==> src/rtl/lct_quality_sched_if.sv <==
`default_nettype none
// ---------------------------------------------------------------------------
// lct_quality_sched_if : requester, shared-encoder and result-port bundle
// Rev 1.0
// ---------------------------------------------------------------------------
interface lct_quality_sched_if #(
    parameter int KEYW = 8
);
    logic            req0;
    logic            req1;
    logic            ack0;
    logic            ack1;
    logic [5:0]      cand0_flags;
    logic [5:0]      cand1_flags;
    logic [3:0]      cand0_pat;
    logic [3:0]      cand1_pat;
    logic [KEYW-1:0] cand0_key;
    logic [KEYW-1:0] cand1_key;
    logic [5:0]      enc_flags;
    logic [3:0]      enc_pat;
    logic [3:0]      enc_q;
    logic            out_valid;
    logic            out_ready;
    logic [3:0]      out_q;
    logic [KEYW-1:0] out_key;
    logic            out_src;
    logic            busy;
    logic            err_clr;
    logic [7:0]      err_cnt;

    // master: requesters, encoder and downstream; slave: the scheduler
    modport master (
        output req0, req1, cand0_flags, cand1_flags, cand0_pat, cand1_pat,
               cand0_key, cand1_key, enc_q, out_ready, err_clr,
        input  ack0, ack1, enc_flags, enc_pat, out_valid, out_q, out_key,
               out_src, busy, err_cnt
    );
    modport slave (
        input  req0, req1, cand0_flags, cand1_flags, cand0_pat, cand1_pat,
               cand0_key, cand1_key, enc_q, out_ready, err_clr,
        output ack0, ack1, enc_flags, enc_pat, out_valid, out_q, out_key,
               out_src, busy, err_cnt
    );
endinterface
`default_nettype wire

==> src/rtl/lct_quality_sched.sv <==
`default_nettype none
// ---------------------------------------------------------------------------
// lct_quality_sched : round-robin share of one LCT quality encoder between two
// requesters. Optional Q=0 counter enabled by LCT_QSCHED_ERRCNT_EN.  Rev 1.0
// ---------------------------------------------------------------------------
module lct_quality_sched #(
    parameter int KEYW = 8
) (
    input  wire logic           clock,
    input  wire logic           reset_n,
    lct_quality_sched_if.slave  bus
);
    localparam logic [1:0] S_IDLE = 2'd0;
    localparam logic [1:0] S_EVAL = 2'd1;
    localparam logic [1:0] S_HOLD = 2'd2;

    logic [1:0]      r_state;
    logic            r_last;
    logic            r_ack0;
    logic            r_ack1;
    logic [5:0]      r_enc_flags;
    logic [3:0]      r_enc_pat;
    logic [3:0]      r_out_q;
    logic [KEYW-1:0] r_out_key;
    logic            r_out_src;
    logic            r_out_valid;

    logic w_any;
    logic w_win;

    assign w_any = bus.req0 | bus.req1;
    // On a tie the requester not granted last wins; otherwise whoever asks.
    assign w_win = (bus.req0 & bus.req1) ? ~r_last : bus.req1;

    always_ff @(posedge clock) begin
        if (!reset_n) begin
            r_state     <= S_IDLE;
            r_last      <= 1'b1;
            r_ack0      <= 1'b0;
            r_ack1      <= 1'b0;
            r_enc_flags <= '0;
            r_enc_pat   <= '0;
            r_out_q     <= '0;
            r_out_key   <= '0;
            r_out_src   <= 1'b0;
            r_out_valid <= 1'b0;
        end else begin
            r_ack0 <= 1'b0;
            r_ack1 <= 1'b0;
            case (r_state)
                S_IDLE: begin
                    if (w_any) begin
                        r_ack0      <= ~w_win;
                        r_ack1      <= w_win;
                        r_last      <= w_win;
                        r_enc_flags <= w_win ? bus.cand1_flags : bus.cand0_flags;
                        r_enc_pat   <= w_win ? bus.cand1_pat   : bus.cand0_pat;
                        r_out_key   <= w_win ? bus.cand1_key   : bus.cand0_key;
                        r_out_src   <= w_win;
                        r_state     <= S_EVAL;
                    end
                end
                S_EVAL: begin
                    r_out_q     <= bus.enc_q;
                    r_out_valid <= 1'b1;
                    r_state     <= S_HOLD;
                end
                S_HOLD: begin
                    if (bus.out_ready) begin
                        r_out_valid <= 1'b0;
                        r_state     <= S_IDLE;
                    end
                end
                default: r_state <= S_IDLE;
            endcase
        end
    end

`ifdef LCT_QSCHED_ERRCNT_EN
    logic [7:0] r_err_cnt;
    logic       w_eval_zero;

    assign w_eval_zero = (r_state == S_EVAL) && (bus.enc_q == 4'd0);

    // Clear wins over a same-edge increment; the count saturates at 255.
    always_ff @(posedge clock) begin
        if (!reset_n) begin
            r_err_cnt <= '0;
        end else if (bus.err_clr) begin
            r_err_cnt <= '0;
        end else if (w_eval_zero && (r_err_cnt != 8'hFF)) begin
            r_err_cnt <= r_err_cnt + 8'd1;
        end
    end

    assign bus.err_cnt = r_err_cnt;
`else
    assign bus.err_cnt = 8'd0;
`endif

    assign bus.ack0      = r_ack0;
    assign bus.ack1      = r_ack1;
    assign bus.enc_flags = r_enc_flags;
    assign bus.enc_pat   = r_enc_pat;
    assign bus.out_valid = r_out_valid;
    assign bus.out_q     = r_out_q;
    assign bus.out_key   = r_out_key;
    assign bus.out_src   = r_out_src;
    assign bus.busy      = (r_state != S_IDLE);
endmodule
`default_nettype wire

==> src/flat_wrapper.sv <==
// flat-port wrapper written by rule: the top's interface ports become plain ports
module lct_quality_sched_flat 
#(
    parameter int KEYW = 8
)
  (clock, reset_n, bus_req0, bus_req1, bus_cand0_flags, bus_cand1_flags, bus_cand0_pat, bus_cand1_pat, bus_cand0_key, bus_cand1_key, bus_enc_q, bus_out_ready, bus_err_clr, bus_ack0, bus_ack1, bus_enc_flags, bus_enc_pat, bus_out_valid, bus_out_q, bus_out_key, bus_out_src, bus_busy, bus_err_cnt);
  lct_quality_sched_if #(.KEYW(KEYW)) bus_i ();
  input  wire logic clock;
  input  wire logic reset_n;
  input wire logic [$bits(bus_i.req0)-1:0] bus_req0;
  input wire logic [$bits(bus_i.req1)-1:0] bus_req1;
  input wire logic [$bits(bus_i.cand0_flags)-1:0] bus_cand0_flags;
  input wire logic [$bits(bus_i.cand1_flags)-1:0] bus_cand1_flags;
  input wire logic [$bits(bus_i.cand0_pat)-1:0] bus_cand0_pat;
  input wire logic [$bits(bus_i.cand1_pat)-1:0] bus_cand1_pat;
  input wire logic [$bits(bus_i.cand0_key)-1:0] bus_cand0_key;
  input wire logic [$bits(bus_i.cand1_key)-1:0] bus_cand1_key;
  input wire logic [$bits(bus_i.enc_q)-1:0] bus_enc_q;
  input wire logic [$bits(bus_i.out_ready)-1:0] bus_out_ready;
  input wire logic [$bits(bus_i.err_clr)-1:0] bus_err_clr;
  output wire logic [$bits(bus_i.ack0)-1:0] bus_ack0;
  output wire logic [$bits(bus_i.ack1)-1:0] bus_ack1;
  output wire logic [$bits(bus_i.enc_flags)-1:0] bus_enc_flags;
  output wire logic [$bits(bus_i.enc_pat)-1:0] bus_enc_pat;
  output wire logic [$bits(bus_i.out_valid)-1:0] bus_out_valid;
  output wire logic [$bits(bus_i.out_q)-1:0] bus_out_q;
  output wire logic [$bits(bus_i.out_key)-1:0] bus_out_key;
  output wire logic [$bits(bus_i.out_src)-1:0] bus_out_src;
  output wire logic [$bits(bus_i.busy)-1:0] bus_busy;
  output wire logic [$bits(bus_i.err_cnt)-1:0] bus_err_cnt;
  assign bus_i.req0 = bus_req0;
  assign bus_i.req1 = bus_req1;
  assign bus_i.cand0_flags = bus_cand0_flags;
  assign bus_i.cand1_flags = bus_cand1_flags;
  assign bus_i.cand0_pat = bus_cand0_pat;
  assign bus_i.cand1_pat = bus_cand1_pat;
  assign bus_i.cand0_key = bus_cand0_key;
  assign bus_i.cand1_key = bus_cand1_key;
  assign bus_i.enc_q = bus_enc_q;
  assign bus_i.out_ready = bus_out_ready;
  assign bus_i.err_clr = bus_err_clr;
  assign bus_ack0 = bus_i.ack0;
  assign bus_ack1 = bus_i.ack1;
  assign bus_enc_flags = bus_i.enc_flags;
  assign bus_enc_pat = bus_i.enc_pat;
  assign bus_out_valid = bus_i.out_valid;
  assign bus_out_q = bus_i.out_q;
  assign bus_out_key = bus_i.out_key;
  assign bus_out_src = bus_i.out_src;
  assign bus_busy = bus_i.busy;
  assign bus_err_cnt = bus_i.err_cnt;
  lct_quality_sched #(.KEYW(KEYW)) u_core (.clock(clock), .reset_n(reset_n), .bus(bus_i));
endmodule
==> config.mk <==
export PLATFORM = ihp-sg13g2
export DESIGN_NAME = lct_quality_sched_flat
export DESIGN_NICKNAME = d
export VERILOG_FILES = /design/src/rtl/lct_quality_sched_if.sv /design/src/rtl/lct_quality_sched.sv /design/src/flat_wrapper.sv
export SDC_FILE = /design/constraint.sdc
export NUM_CORES = 1
export LEC_CHECK = 0
export ABC_AREA = 1
export BUFFER_PORTS_ARGS = -buffer_cell sg13g2_buf_2
export CORE_MARGIN = 25
export CORE_UTILIZATION = 50
export CTS_CLUSTER_DIAMETER = 30
export CTS_CLUSTER_SIZE = 5
export DETAILED_ROUTE_END_ITERATION = 6
export GPL_TIMING_DRIVEN = 1
export PLACE_DENSITY = 0.84
export SLEW_MARGIN = 30
export SYNTH_ARGS = -nofsm -noshare
export SYNTH_HDL_FRONTEND = slang
export SYNTH_SLANG_ARGS = --single-unit
export TNS_END_PERCENT = 50
==> constraint.sdc <==
create_clock -name clock -period 1 [get_ports clock]
set_input_delay 0.2 -clock clock [delete_from_list [all_inputs] [get_ports clock]]
set_output_delay 0.2 -clock clock [all_outputs]
set_load 0.005 [all_outputs]
-- Yosys cells after proc, flatten, opt, wreduce, memory -nomap -nowiden
Index checks and enable logic that the tools add are counted.
- register bits after elaboration: 29
- bits in latches: 0
- bits in writable memories: 0
- memory bits (read-only): 0
- bits of input ports: 46
- output and inout bits: 35
- logic and storage cells: 34
- memories: 0
- add/subtract/negate cells: 0
- multiply operators: 0
- divide/modulo/power cells: 0
- $lt $le $gt $ge: 0
- equal/unequal tests: 4
- shift-type cells: 0
- mux-type cells: 9
- bitwise logic cells: 4
- reductions and logical operators: 7
- operators by type and width (kind ; number):
    2-to-1 mux 8 bit ; 1
    2-to-1 mux 6 bit ; 1
    one-hot mux 2 bit (3 select lines) ; 1
    AND reduction 2 bit ; 3
    2-to-1 mux 2 bit ; 2
    2-to-1 mux 4 bit ; 1
    nonzero test 2 bit ; 2
    AND reduction 3 bit ; 1
    equality test 2 x 1 -> 1 bit (second input constant) ; 1
    equality test 2 bit (second input constant) ; 1
    zero test 2 bit ; 1
    2-to-1 mux 1 bit ; 2
    inequality test 2 x 1 -> 1 bit (second input constant) ; 1
    inequality test 2 bit (second input constant) ; 1
    inverter 1 bit ; 2
    one-hot mux 1 bit (2 select lines) ; 1
    AND 1 bit ; 1
    OR 1 bit ; 1

-- Depth between registers and ports, before layout
Gate-level depths: netlist (run 1).
- depth after elaboration: 3
- depth in mapped cells: 7
- gate-level depth less buffers: 6

-- Worst setup path before layout (run 1)
No wires, ideal clock.
- path kind: reg2reg
- start point: register u_core.r_state[1]
- end point: register u_core.r_enc_pat[1] (netlist: u_core.bus.enc_pat[1])
- setup time: 0.117 ns
- arrival: 0.707 ns
- required time: 0.883 ns
- setup slack: 0.176 ns
- cell stages (with the launch flop): 8
- buffers on the path: 1
- period minus slack after synthesis: 0.824 ns
- cells stage by stage: dfrbpq_1 nor2_2 inv_2 nor2_2 buf_8 nand2_2 nor2b_2 nor2_2
- longest elaborated chain between the ends: 2
- ends and longest elaborated chain (item ; line ; text):
    start: declaration ; lct_quality_sched.sv:17 ; logic [1:0] r_state;
    start signal: assignment ; lct_quality_sched.sv:37 ; r_state <= S_IDLE;
    start signal: assignment ; lct_quality_sched.sv:60 ; r_state <= S_EVAL;
    start signal: assignment ; lct_quality_sched.sv:66 ; r_state <= S_HOLD;
    zero test 2 bit ; lct_quality_sched.sv:50 ; case (r_state)
    AND reduction 2 bit (no source line) ; - ;
    end signal: assignment ; lct_quality_sched.sv:57 ; r_enc_pat <= w_win ? bus.cand1_pat : bus.cand0_pat;
    end: declaration ; lct_quality_sched.sv:22 ; logic [3:0] r_enc_pat;
No other way between the ends.
A chain may end at the register's enable or synchronous reset.

-- Worst setup path in the final report (run 1)
- start point: register u_core.r_state[1]
- end point: register u_core.r_out_key[7] (netlist: u_core.bus.out_key[7])
- longest elaborated chain between the ends: 2
- ends and longest elaborated chain (item ; line ; text):
    zero test 2 bit ; lct_quality_sched.sv:50 ;
    AND reduction 2 bit (no source line) ; - ;
    end signal: assignment ; lct_quality_sched.sv:58 ; r_out_key <= w_win ? bus.cand1_key : bus.cand0_key;
    end: declaration ; lct_quality_sched.sv:24 ; logic [KEYW-1:0] r_out_key;
No other way between the ends.

==> flow_summary.rst, run 1 <==
.. list-table::
   :header-rows: 1

   * - Metric
     - Value
   * - Cts-stage hold buffer count
     - 0
   * - Count of nets left with antenna violations after detail routing
     - 0
   * - Distinct cells, synth
     - 20
   * - Worst hold-check slack
     - between 0.1 and 0.15 ns
   * - Nets
     - slightly below 400
   * - Count of state elements after synthesis
     - 29
   * - Signal arrival time at the worst endpoint
     - a little over 1 ns
   * - Part of the Yosys area used for sequential elements
     - between 40% and 50%
   * - Total core area
     - about 6000 um2
   * - Max-slew headroom
     - between 90% and 100%
   * - Most used cells in the layout excluding fill and tap cells
     - sg13g2_buf_2, sg13g2_nand2_1, sg13g2_inv_1
   * - Ratio of cells with drive above 1 in the final layout
     - 38.4%
   * - Setup Total Neg Slack
     - 0 ns
   * - DR iter-0 viols
     - 82
   * - Area taken by multi-input logic gates
     - around 1400 um2
   * - Critical Path RT
     - 1.11 ns
   * - Clock transition at the register clock pins on the worst setup and hold paths after CTS
     - 0.04 ns
   * - Via count of the first global-routing pass
     - about 1700
   * - Power after layout
     - roughly 3 mW
   * - Most frequent standard cell in the layout excluding fill and tap cells
     - sg13g2_buf_2
   * - RD Place Congestion
     - between 0.5 and 0.6
   * - Clock period minus worst slack
     - between 0.9 and 1 ns
   * - Starting Density
     - a little over half
   * - Die span in x
     - 130 um
   * - Switching power
     - ~630 uW
   * - Antenna Diode Count
     - 0
   * - Vias after detailed routing
     - roughly 1600
   * - Internal Power
     - around 2.4 mW
   * - Combinational cell fraction of total power
     - about a fifth
   * - Clock sinks
     - 29
   * - Worst vdd rail ir drop
     - approximately 8.6 mV
   * - Number of warnings printed during yosys synthesis
     - 1
   * - Average wire length per cell after detail routing
     - ~21 um
   * - Static Leak
     - roughly 130 nW
   * - Floorplan die area
     - about 17000 um2
   * - Clock latency on the worst-skew pair
     - approximately 0.23 ns
   * - Maximum clock skew at final layout
     - ~0.0052 ns
   * - Detailed-routing iteration count for the pre-antenna-repair pass
     - 4
   * - Kind of critical path
     - reg -> reg
   * - Clock root buffer master
     - sg13g2_buf_4
   * - Area occupied by registers
     - between 1000 and 1500 um2
   * - Number of rows in the core area
     - 20
   * - Vert. Die Dim
     - ~130 um
   * - Pins over their fanout limit
     - 0
   * - Maximum number of pins on one net before global-route repair
     - 9
   * - Sequential share of power
     - about three fifths
   * - Drc violations
     - 0
   * - Syn-to-layout area delta
     - 33.1%
   * - Clock buffer depth
     - 2
   * - I/O Pins
     - 81
   * - Switching Fraction
     - between 20% and 30%
   * - Area of all placed cells without fillers
     - ~4200 um2
   * - Count of buffers inserted at the top-level ports
     - between 70 and 80
   * - Number of buffers added by the clock tree synthesis step
     - 9
   * - First-pass GRT wire length
     - between 10000 and 15000 um
   * - Startpoint type of the worst setup path
     - flop
   * - Share of power burned in the clock network
     - a little over a fifth
   * - Type of the tightest min-delay check
     - in -> reg
   * - Total global routing track utilization
     - approximately 6.2%
   * - Final HPWL DP
     - around 6000 um
   * - Leftover overflow at the end of global routing
     - 0
   * - Placement-stage cell area
     - 4080 um2
   * - Slew @ Worst Pin
     - 0.161 ns
   * - Post-layout utilization of the core
     - 70.9%
   * - RSZ-0062 raised after global routing
     - no
   * - Netlist Area Pre-Place
     - roughly 3200 um2
   * - Count of final setup violators
     - 0
   * - Total power divided by cell area
     - ~700 nW/um2
   * - Crit share post-route
     - 91.2%
   * - Synthesized instance count
     - roughly 230
   * - Element type at the critical path end
     - flop
   * - Number of maximum-capacitance violations
     - 0
   * - Mean cell area of the mapped netlist
     - 13.8 um2
   * - Final number of hold-violating endpoints
     - 0
   * - H-tree levels
     - 3
   * - Number of tap cells added at floorplan
     - 0
   * - Fillcell total
     - 330
   * - Run status
     - complete, no violations
   * - Ratio of routed vias to standard cells
     - ~4.5
   * - Highest fanout seen on the critical path
     - 7
   * - TritonCTS clock tree
     - built
   * - Max Slew Vio Count
     - 0
   * - Fmax
     - between 1000 and 1500 MHz
   * - Initial antenna violation count
     - 0
   * - Routed wire length
     - 7270 um
layer usage:
layer   vias up  global-route usage, %  wire length, um  share of wire [%]
Metal5        -                      0                0                  0
Metal4        0                      0               54               0.74
Metal3       16                   9.35             3080                 42
Metal2      664                   16.0             4140                 57
Metal1      917                      -                -                  -
layout make-up:
cell class	instances	share of cell area [%]
sequential	29	33.5
clock inverter	3	0.385
multi-input combinational	154	32.5
tie	37	6.32
clock buffer	9	3.08
timing repair buffer	92	20.6
inverter	28	3.63
stage by stage:
stage / instances / setup slack (ns)
6_report: 352 / 0.0880
3_3_place_gp: 338 / 0.0886
2_1_floorplan: 266 / 0.176
4_1_cts: 350 / 0.0530
5_1_grt: 352 / 0.0155
3_5_place_dp: 338 / 0.0613
power groups by stage:
| stage | registers (mW) | logic [mW] | clock network [mW] |
|---|---|---|---|
| final | 1.76 | 0.610 | 0.624 |
| after detailed placement | 1.77 | 0.607 | 0 |
| after floorplan | 1.77 | 0.363 | 0 |
| after global routing | 1.77 | 0.685 | 0.708 |
| after global placement | 1.77 | 0.591 | 0 |
| after CTS | 1.76 | 0.609 | 0.643 |
critical path, cell delays in order, from the launching register on:
cell and delay [ns]:
sg13g2_dfrbpq_2 0.21, sg13g2_nor2_2 0.10, sg13g2_inv_2 0.05, sg13g2_nor2_2 0.14, sg13g2_buf_8 0.12, sg13g2_nand2_1 0.06
sg13g2_nor2b_1 0.08, sg13g2_nor2_1 0.04
Yosys cell counts (all sizes together):
master	instances	area share, %
inv	28	4.8
buf	18	6.9
a21oi	6	1.7
nand2	77	20
o21ai	6	1.7
dfrbpq	29	45
nor2b	18	6.3
and3	1	0.40
tiehi	1	0.23
tielo	1	0.23
nor2	25	7.2
nor3	1	0.28
nand3	20	5.7
worst paths after layout:
| check | from | endpoint | slack [ns] | depth (start not counted) |
|---|---|---|---|---|
| setup reg to reg | u_core.r_state[1]$_SDFFE_PN0P_ | u_core.bus.out_key[7]$_SDFFE_PN0P_ | 0.09 | 7 |
| setup / recovery | u_core.r_state[1]$_SDFFE_PN0P_ | u_core.bus.out_key[7]$_SDFFE_PN0P_ | 0.09 | 7 |
| hold reg to reg | u_core.bus.out_src$_SDFFE_PN0P_ | u_core.bus.out_src$_SDFFE_PN0P_ | 0.30 | 2 |
| hold / removal | bus_enc_q[2] | u_core.bus.out_q[2]$_SDFFE_PN0P_ | 0.14 | 3 |
kinds of logic (layout without fill, tap and decap cells):
kind of cell           count (synthesis)  count (layout)  share of synthesized area (%)
buffers and inverters                 46             132                           11.8
DFF                                   29              29                           44.5
and+or+nand+nor                      142             142                           39.8
AOI/OAI and AO/OA                     12              12                           3.41
other                                  2              37                          0.455
registers in the layout, summed over array words and instances (netlist names):
signal,count
u_core.r_last,1
u_core.bus.enc_flags,6
u_core.bus.ack0,1
u_core.r_state,2
u_core.bus.out_valid,1
u_core.bus.out_key,8
u_core.bus.enc_pat,4
u_core.bus.ack1,1
u_core.bus.out_src,1
u_core.bus.out_q,4
what timing repair did:
action | CTS | global route
gates resized for setup | 0 | 1
endpoints found under the setup margin | 0 | 4
setup buffers | 0 | 2
Power figures use the tool's default switching activity.
==> inputs of run 2 (changes only) <==
CORE_UTILIZATION = 45   (was 50)
PLACE_DENSITY = 0.8   (was 0.84)
clock period = 0.8 ns   (was 1 ns; I/O delays follow)
==> run 2 against run 1 <==
Net effect: the flow now finishes with violations (negative setup slack); wire length fell by 0.27%; critical endpoint is now u_core.bus.out_key[2]$_SDFFE_PN0P_; worst hold slack lost 0.033 ns; setup slack worse by 0.11 ns; clock skew grew 0.0015 ns; non-clock buffer count increased by 7; final cell count up 3.1%; largest power group unchanged; global-route usage decreased by 0.71 points; sequential share of layout area down 1.9 points.
==> flow_summary.rst, run 2 (synthesis gave the netlist of run 1 again) <==
.. list-table::
   :header-rows: 1

   * - Metric
     - Value
   * - Run status
     - finished with violations
   * - Violated checks
     - negative setup slack
   * - Kind of critical path
     - reg -> reg
   * - Delay of the slowest cell on the worst path
     - 0.19 ns (-0.02 ns)
   * - Via count of the first global-routing pass
     - 1626 (-3.7%)
   * - Max Slew Vio Count
     - 0 (unchanged)
   * - Max-slew headroom
     - 93.6% (about the same)
   * - DR iter-0 viols
     - 55 (-33%)
   * - Clock transition at the register clock pins on the worst setup and hold paths after CTS
     - 0.04 ns (about the same)
   * - Signal arrival time at the worst endpoint
     - 0.92 ns (-0.10 ns)
   * - Family of cells with the greatest summed delay on the critical path
     - simple AND/OR/NAND/NOR gates
   * - First-pass GRT wire length
     - 10500 um (-6.1%)
   * - Clock sinks
     - 29 (unchanged)
   * - Count of nets left with antenna violations after detail routing
     - 0 (unchanged)
   * - Critical Path RT
     - 0.90 ns (-0.21 ns)
   * - Combinational cell fraction of total power
     - 22.2% (+1.8 points)
   * - Worst vdd rail ir drop
     - 7.76 mV (-10%)
   * - Fmax
     - 1220 MHz (+11%)
   * - Slowest stage cell on the critical path
     - sg13g2_dfrbpq_2
   * - RSZ-0062 raised after global routing
     - yes
   * - Vert. Die Dim
     - 134 um (+3.3%)
   * - Highest fanout seen on the critical path
     - 8 (+1)
   * - Count of final setup violators
     - 12 (+12)
   * - Total power divided by cell area
     - 865 nW/um2 (+23%)
   * - I/O Pins
     - 81 (unchanged)
   * - Switching Fraction
     - 21.2% (+0.044 points)
   * - RD Place Congestion
     - 0.549 (-1.0%)
   * - Share of power burned in the clock network
     - 21.5% (+0.6 points)
   * - Leftover overflow at the end of global routing
     - 0 (unchanged)
   * - Most used cells in the layout excluding fill and tap cells
     - sg13g2_buf_2, sg13g2_nand2_2, sg13g2_nand2_1
   * - Reg2reg setup slack
     - -0.02 ns (-0.11 ns)
   * - Slew @ Worst Pin
     - 0.162 ns (+0.00103 ns)
   * - Count of buffers inserted at the top-level ports
     - 71 (unchanged)
   * - Clock period minus worst slack
     - 0.822 ns (-0.0898 ns)
   * - Ratio of routed vias to standard cells
     - 4.43 (-2.3%)
   * - Clock latency on the worst-skew pair
     - 0.22 ns (about the same)
   * - Maximum clock skew at final layout
     - 0.00676 ns (+0.00153 ns)
   * - Type of the tightest min-delay check
     - in -> reg
   * - Clock root buffer master
     - sg13g2_buf_4
   * - Final number of hold-violating endpoints
     - 0 (unchanged)
   * - Total core area
     - 6630 um2 (+11%)
   * - Pins over their fanout limit
     - 0 (unchanged)
   * - Die span in x
     - 134 um (+3.3%)
   * - Most frequent standard cell in the layout excluding fill and tap cells
     - sg13g2_buf_2
   * - Average wire length per cell after detail routing
     - 20.0 um (-3.3%)
   * - Starting Density
     - 48.1% (-5.2 points)
   * - Number of rows in the core area
     - 21 (+5.0%)
   * - Maximum number of pins on one net before global-route repair
     - 9 (unchanged)
   * - Clock buffer depth
     - 2 (unchanged)
   * - Fillcell total
     - 342 (+3.6%)
   * - Power after layout
     - 3.90 mW (+30%)
   * - Floorplan die area
     - 18000 um2 (+6.8%)
   * - Setup Total Neg Slack
     - -0.0947 ns (-0.0947 ns)
   * - Worst hold-check slack
     - 0.108 ns (-0.0325 ns)
   * - Nets
     - 404 (+1.8%)
   * - Most common cell on crit path
     - sg13g2_nor2_2
   * - Switching power
     - 827 uW (+31%)
   * - Number of buffers added by the clock tree synthesis step
     - 9 (unchanged)
   * - Total global routing track utilization
     - 5.44% (-0.71 points)
   * - Internal Power
     - 3.08 mW (+30%)
   * - Ratio of cells with drive above 1 in the final layout
     - 46.6% (+8.2 points)
   * - Crit share post-route
     - 103% (+12 points)
   * - Flip-flop count of the largest register after layout
     - 8 (unchanged)
   * - Sequential share of power
     - 56.3% (-2.5 points)
   * - Vias after detailed routing
     - 1609 (+0.75%)
   * - Number of buffer and inverter stages on the critical path
     - 2 (unchanged)
   * - Cells along the critical path
     - nor2_2 > inv_2 > nor2_2 > buf_8 > nand2_1 > nor2b_1 > nor2_1
   * - Routed wire length
     - 7250 um (-0.27%)
   * - Final HPWL DP
     - 5900 um (-4.4%)
   * - Element type at the critical path end
     - flop
   * - Syn-to-layout area delta
     - 41.5%
   * - TritonCTS clock tree
     - built
   * - Static Leak
     - 164 nW (+28%)
   * - Slack of the critical path
     - -0.0222 ns (-0.110 ns)
   * - Startpoint type of the worst setup path
     - flop
   * - Initial antenna violation count
     - 0 (unchanged)
   * - H-tree levels
     - 3 (unchanged)
   * - Number of tap cells added at floorplan
     - 0 (unchanged)
   * - Antenna Diode Count
     - 0 (unchanged)
   * - Detailed-routing iteration count for the pre-antenna-repair pass
     - 4 (unchanged)
   * - Drc violations
     - 0 (unchanged)
   * - Number of maximum-capacitance violations
     - 0 (unchanged)
run 2: worst min-delay path: stages:
cell and delay, ns:
sg13g2_buf_2 0.06, sg13g2_inv_1 0.03, sg13g2_a21oi_1 0.05
run 2: final timing paths:
kind | from | end | cells past startpoint
worst max-delay path | u_core.r_state[1]$_SDFFE_PN0P_ | u_core.bus.out_key[2]$_SDFFE_PN0P_ | 7
worst min-delay path | bus_enc_q[0] | u_core.bus.out_q[0]$_SDFFE_PN0P_ | 3
worst max register to register | u_core.r_state[1]$_SDFFE_PN0P_ | u_core.bus.out_key[2]$_SDFFE_PN0P_ | 7
worst min register to register | u_core.bus.out_src$_SDFFE_PN0P_ | u_core.bus.out_src$_SDFFE_PN0P_ | 2
run 2: layer usage:
layer	vias to the layer above	global-route usage, %	wire length (um)
Metal1	936	-	-
Metal2	657	14.8	4340
Metal3	16	7.79	2800
Metal4	0	0	107
Metal5	-	0	0
run 2: what timing repair did:
action | CTS | global route
setup buffers | 2 | 3
gates resized for setup | 9 | 22
hold buffers | 0 | 0
endpoints found under the setup margin | 18 | 27
pin swaps | 10 | 11
run 2: layout make-up:
cell class	instances	area, um2	share of cell area (%)
multi-input combinational	154	1470	32.5
sequential	29	1420	31.6
timing repair buffer	99	1020	22.7
tie	37	269	5.95
clock buffer	13	160	3.54
inverter	28	154	3.42
clock inverter	3	16.3	0.362
run 2: power groups by stage:
stage	logic, mW	registers (mW)	clock network, mW
2_1_floorplan	0.450	2.22	0
3_3_place_gp	0.761	2.21	0
3_5_place_dp	0.777	2.22	0
4_1_cts	0.800	2.20	0.862
5_1_grt	0.966	2.21	0.925
6_report	0.867	2.20	0.839
run 2: per-stage QoR:
stage          utilization [%]  worst slack [ns]  cells  cell area [um2]
6_report                  68.1           -0.0222    363             4510
3_3_place_gp              62.7           -0.0724    342             4160
2_1_floorplan                -           -0.0181    266             3450
3_5_place_dp              62.7            -0.118    342             4160
4_1_cts                   66.1           -0.0544    360             4380
5_1_grt                   68.1           -0.0861    363             4510
==> inputs of run 3 (changes only) <==
ABC_CLOCK_PERIOD_IN_PS = 800   (was not set)
PLACE_DENSITY = 0.89   (was 0.8)
==> run 3 against run 2 <==
Net effect: the flow still finishes with violations (negative setup slack); final cell count is 0.55% higher; worst hold slack better by 0.0081 ns; setup slack worse by 0.022 ns; combinational power is 2% higher; clock-buffer cell count is 4 lower; design area is 0.97% higher; non-clock buffer count is 6 higher; critical path depth is 3 lower; sequential share of layout area is 0.30 points lower.
==> flow_summary.rst, run 3 (synthesis gave the netlist of run 1 again) <==
.. list-table::
   :header-rows: 1

   * - Metric
     - Value
   * - Area occupied by registers
     - 1420 um2 (unchanged)
   * - Max Slew Vio Count
     - 0 (unchanged)
   * - Max-slew headroom
     - 93.9% (+0.40 points)
   * - Clock buffer depth
     - 2 (unchanged)
   * - Leftover overflow at the end of global routing
     - 0 (unchanged)
   * - Worst vdd rail ir drop
     - 11.1 mV (+43%)
   * - Number of buffers added by the clock tree synthesis step
     - 9 (unchanged)
   * - TritonCTS clock tree
     - built
   * - Element type at the critical path end
     - output port
   * - Kind of critical path
     - reg -> out
   * - Drc violations
     - 0 (unchanged)
   * - Critical Path RT
     - 0.64 ns (-0.26 ns)
   * - Clock transition at the register clock pins on the worst setup and hold paths after CTS
     - 0.04 ns (about the same)
   * - RSZ-0062 raised after global routing
     - yes
   * - Clock root buffer master
     - sg13g2_buf_4
   * - Average wire length per cell after detail routing
     - 20.9 um (+4.8%)
   * - Vert. Die Dim
     - 134 um (unchanged)
   * - Syn-to-layout area delta
     - 42.8%
   * - Flip-flop count of the largest register after layout
     - 8 (unchanged)
   * - I/O Pins
     - 81 (unchanged)
   * - Number of maximum-capacitance violations
     - 0 (unchanged)
   * - Initial antenna violation count
     - 0 (unchanged)
   * - Clock period minus worst slack
     - 0.845 ns (+0.0225 ns)
   * - Count of buffers inserted at the top-level ports
     - 71 (unchanged)
   * - Antenna Diode Count
     - 0 (unchanged)
   * - Pins over their fanout limit
     - 0 (unchanged)
   * - Nets
     - 410 (+1.5%)
   * - Worst slack at placement
     - -0.0721 ns (+0.0456 ns)
   * - Worst hold-check slack
     - 0.117 ns (+0.00807 ns)
   * - First-pass GRT wire length
     - 11300 um (+7.7%)
   * - Clock latency on the worst-skew pair
     - 0.21 ns (about the same)
   * - Total power divided by cell area
     - 846 nW/um2 (-2.2%)
   * - H-tree levels
     - 3 (unchanged)
   * - Clock sinks
     - 29 (unchanged)
   * - Final HPWL DP
     - 6380 um (+8.0%)
   * - Final number of hold-violating endpoints
     - 0 (unchanged)
   * - Placement-stage cell area
     - 4250 um2 (+2.2%)
   * - Count of final setup violators
     - 20 (+8)
   * - Die span in x
     - 134 um (unchanged)
   * - Startpoint type of the worst setup path
     - flop
   * - Total core area
     - 6630 um2 (unchanged)
   * - Type of the tightest min-delay check
     - in -> reg
   * - RD Place Congestion
     - 0.556 (+1.2%)
   * - Slack of the critical path
     - -0.0447 ns (-0.0225 ns)
   * - Vias after detailed routing
     - 1646 (+2.3%)
   * - Via count of the first global-routing pass
     - 1725 (+6.1%)
   * - Detailed-routing iteration count for the pre-antenna-repair pass
     - 4 (unchanged)
   * - Crit share post-route
     - 106% (+2.8 points)
   * - Slew @ Worst Pin
     - 0.152 ns (-0.00993 ns)
   * - Area of all placed cells without fillers
     - 4560 um2 (+0.97%)
   * - Maximum number of pins on one net before global-route repair
     - 9 (unchanged)
   * - Starting Density
     - 48.1% (unchanged)
   * - Static Leak
     - 155 nW (-5.3%)
   * - Ratio of cells with drive above 1 in the final layout
     - 47.1% (+0.57 points)
   * - Cts-stage hold buffer count
     - 0 (unchanged)
   * - Signal arrival time at the worst endpoint
     - 0.68 ns (-0.24 ns)
   * - Violated checks
     - negative setup slack
   * - Number of rows in the core area
     - 21 (unchanged)
   * - Count of nets left with antenna violations after detail routing
     - 0 (unchanged)
   * - Run status
     - finished with violations
   * - Most used cells in the layout excluding fill and tap cells
     - sg13g2_buf_2, sg13g2_nand2_2, sg13g2_nand2_1
   * - Total global routing track utilization
     - 5.85% (+0.41 points)
   * - Fmax
     - 1180 MHz (-2.7%)
   * - Maximum clock skew at final layout
     - 0.00290 ns (-0.00386 ns)
   * - Power after layout
     - 3.86 mW (-1.3%)
   * - Post-layout utilization of the core
     - 68.7% (+0.66 points)
   * - Routed wire length
     - 7640 um (+5.3%)
   * - Fillcell total
     - 366 (+7.0%)
   * - Number of tap cells added at floorplan
     - 0 (unchanged)
   * - Area taken by multi-input logic gates
     - 1460 um2 (-0.50%)
   * - Highest fanout seen on the critical path
     - 3 (-5)
   * - Ratio of routed vias to standard cells
     - 4.51 (+1.7%)
   * - Floorplan die area
     - 18000 um2 (unchanged)
   * - DR iter-0 viols
     - 91 (+65%)
   * - Most frequent standard cell in the layout excluding fill and tap cells
     - sg13g2_buf_2
==> run 3: cell types whose count changed in the layout (fill, tap and decap cells not counted), sizes merged <==
cell / before / now
buf: 112 / 114
==> run 3: critical path: stages, from the launching register on <==
cell             delay (ns)
sg13g2_dfrbpq_2        0.19
sg13g2_nor2_2          0.09
sg13g2_inv_2           0.05
sg13g2_buf_1           0.07
sg13g2_buf_2           0.08
==> run 3: cell type report <==
cell class	count	share of cell area [%]
timing repair buffer	105	24.1
clock buffer	9	2.87
inverter	28	3.46
sequential	29	31.3
multi-input combinational	154	32.0
tie	37	5.89
clock inverter	3	0.358
==> run 3: metrics by stage <==
step | TNS [ns] | instances
6_report | -0.569 | 365
5_1_grt | -1.65 | 365
4_1_cts | -0.246 | 364
3_5_place_dp | -0.844 | 348
3_3_place_gp | -0.499 | 348
2_1_floorplan | -0.180 | 266
==> run 3: report_power, final <==
| group | total, mW | internal (mW) | switching [mW] |
|---|---|---|---|
| clock | 0.768 | 0.421 | 0.346 |
| combinational | 0.886 | 0.454 | 0.432 |
| sequential | 2.20 | 2.15 | 0.0469 |
| total | 3.86 | 3.03 | 0.825 |
==> run 3: timing repair <==
action | in CTS | in global routing
gates resized for setup | 12 | 18
pin swaps | 7 | 7
endpoints found under the setup margin | 21 | 28
gates cloned | 0 | 0
setup buffers | 4 | 1
endpoints found under the hold margin | 0 | 0
==> run 3: metal layers <==
layer	up-vias	routed length, um	track usage, %
Metal5	-	6	0
Metal3	33	3100	8.78
Metal2	665	4400	15.4
Metal4	2	130	0
Metal1	946	-	-
==> run 3: final timing paths <==
check                             startpoint                                  to  slack [ns]  cells past startpoint
max           u_core.r_state[0]$_SDFFE_PN0P_                            bus_busy       -0.04                      4
min                             bus_enc_q[0]    u_core.bus.out_q[0]$_SDFFE_PN0P_        0.12                      3
min reg2reg  u_core.bus.out_src$_SDFFE_PN0P_     u_core.bus.out_src$_SDFFE_PN0P_        0.31                      2
max reg2reg   u_core.r_state[0]$_SDFFE_PN0P_  u_core.bus.out_key[4]$_SDFFE_PN0P_       -0.04                      7
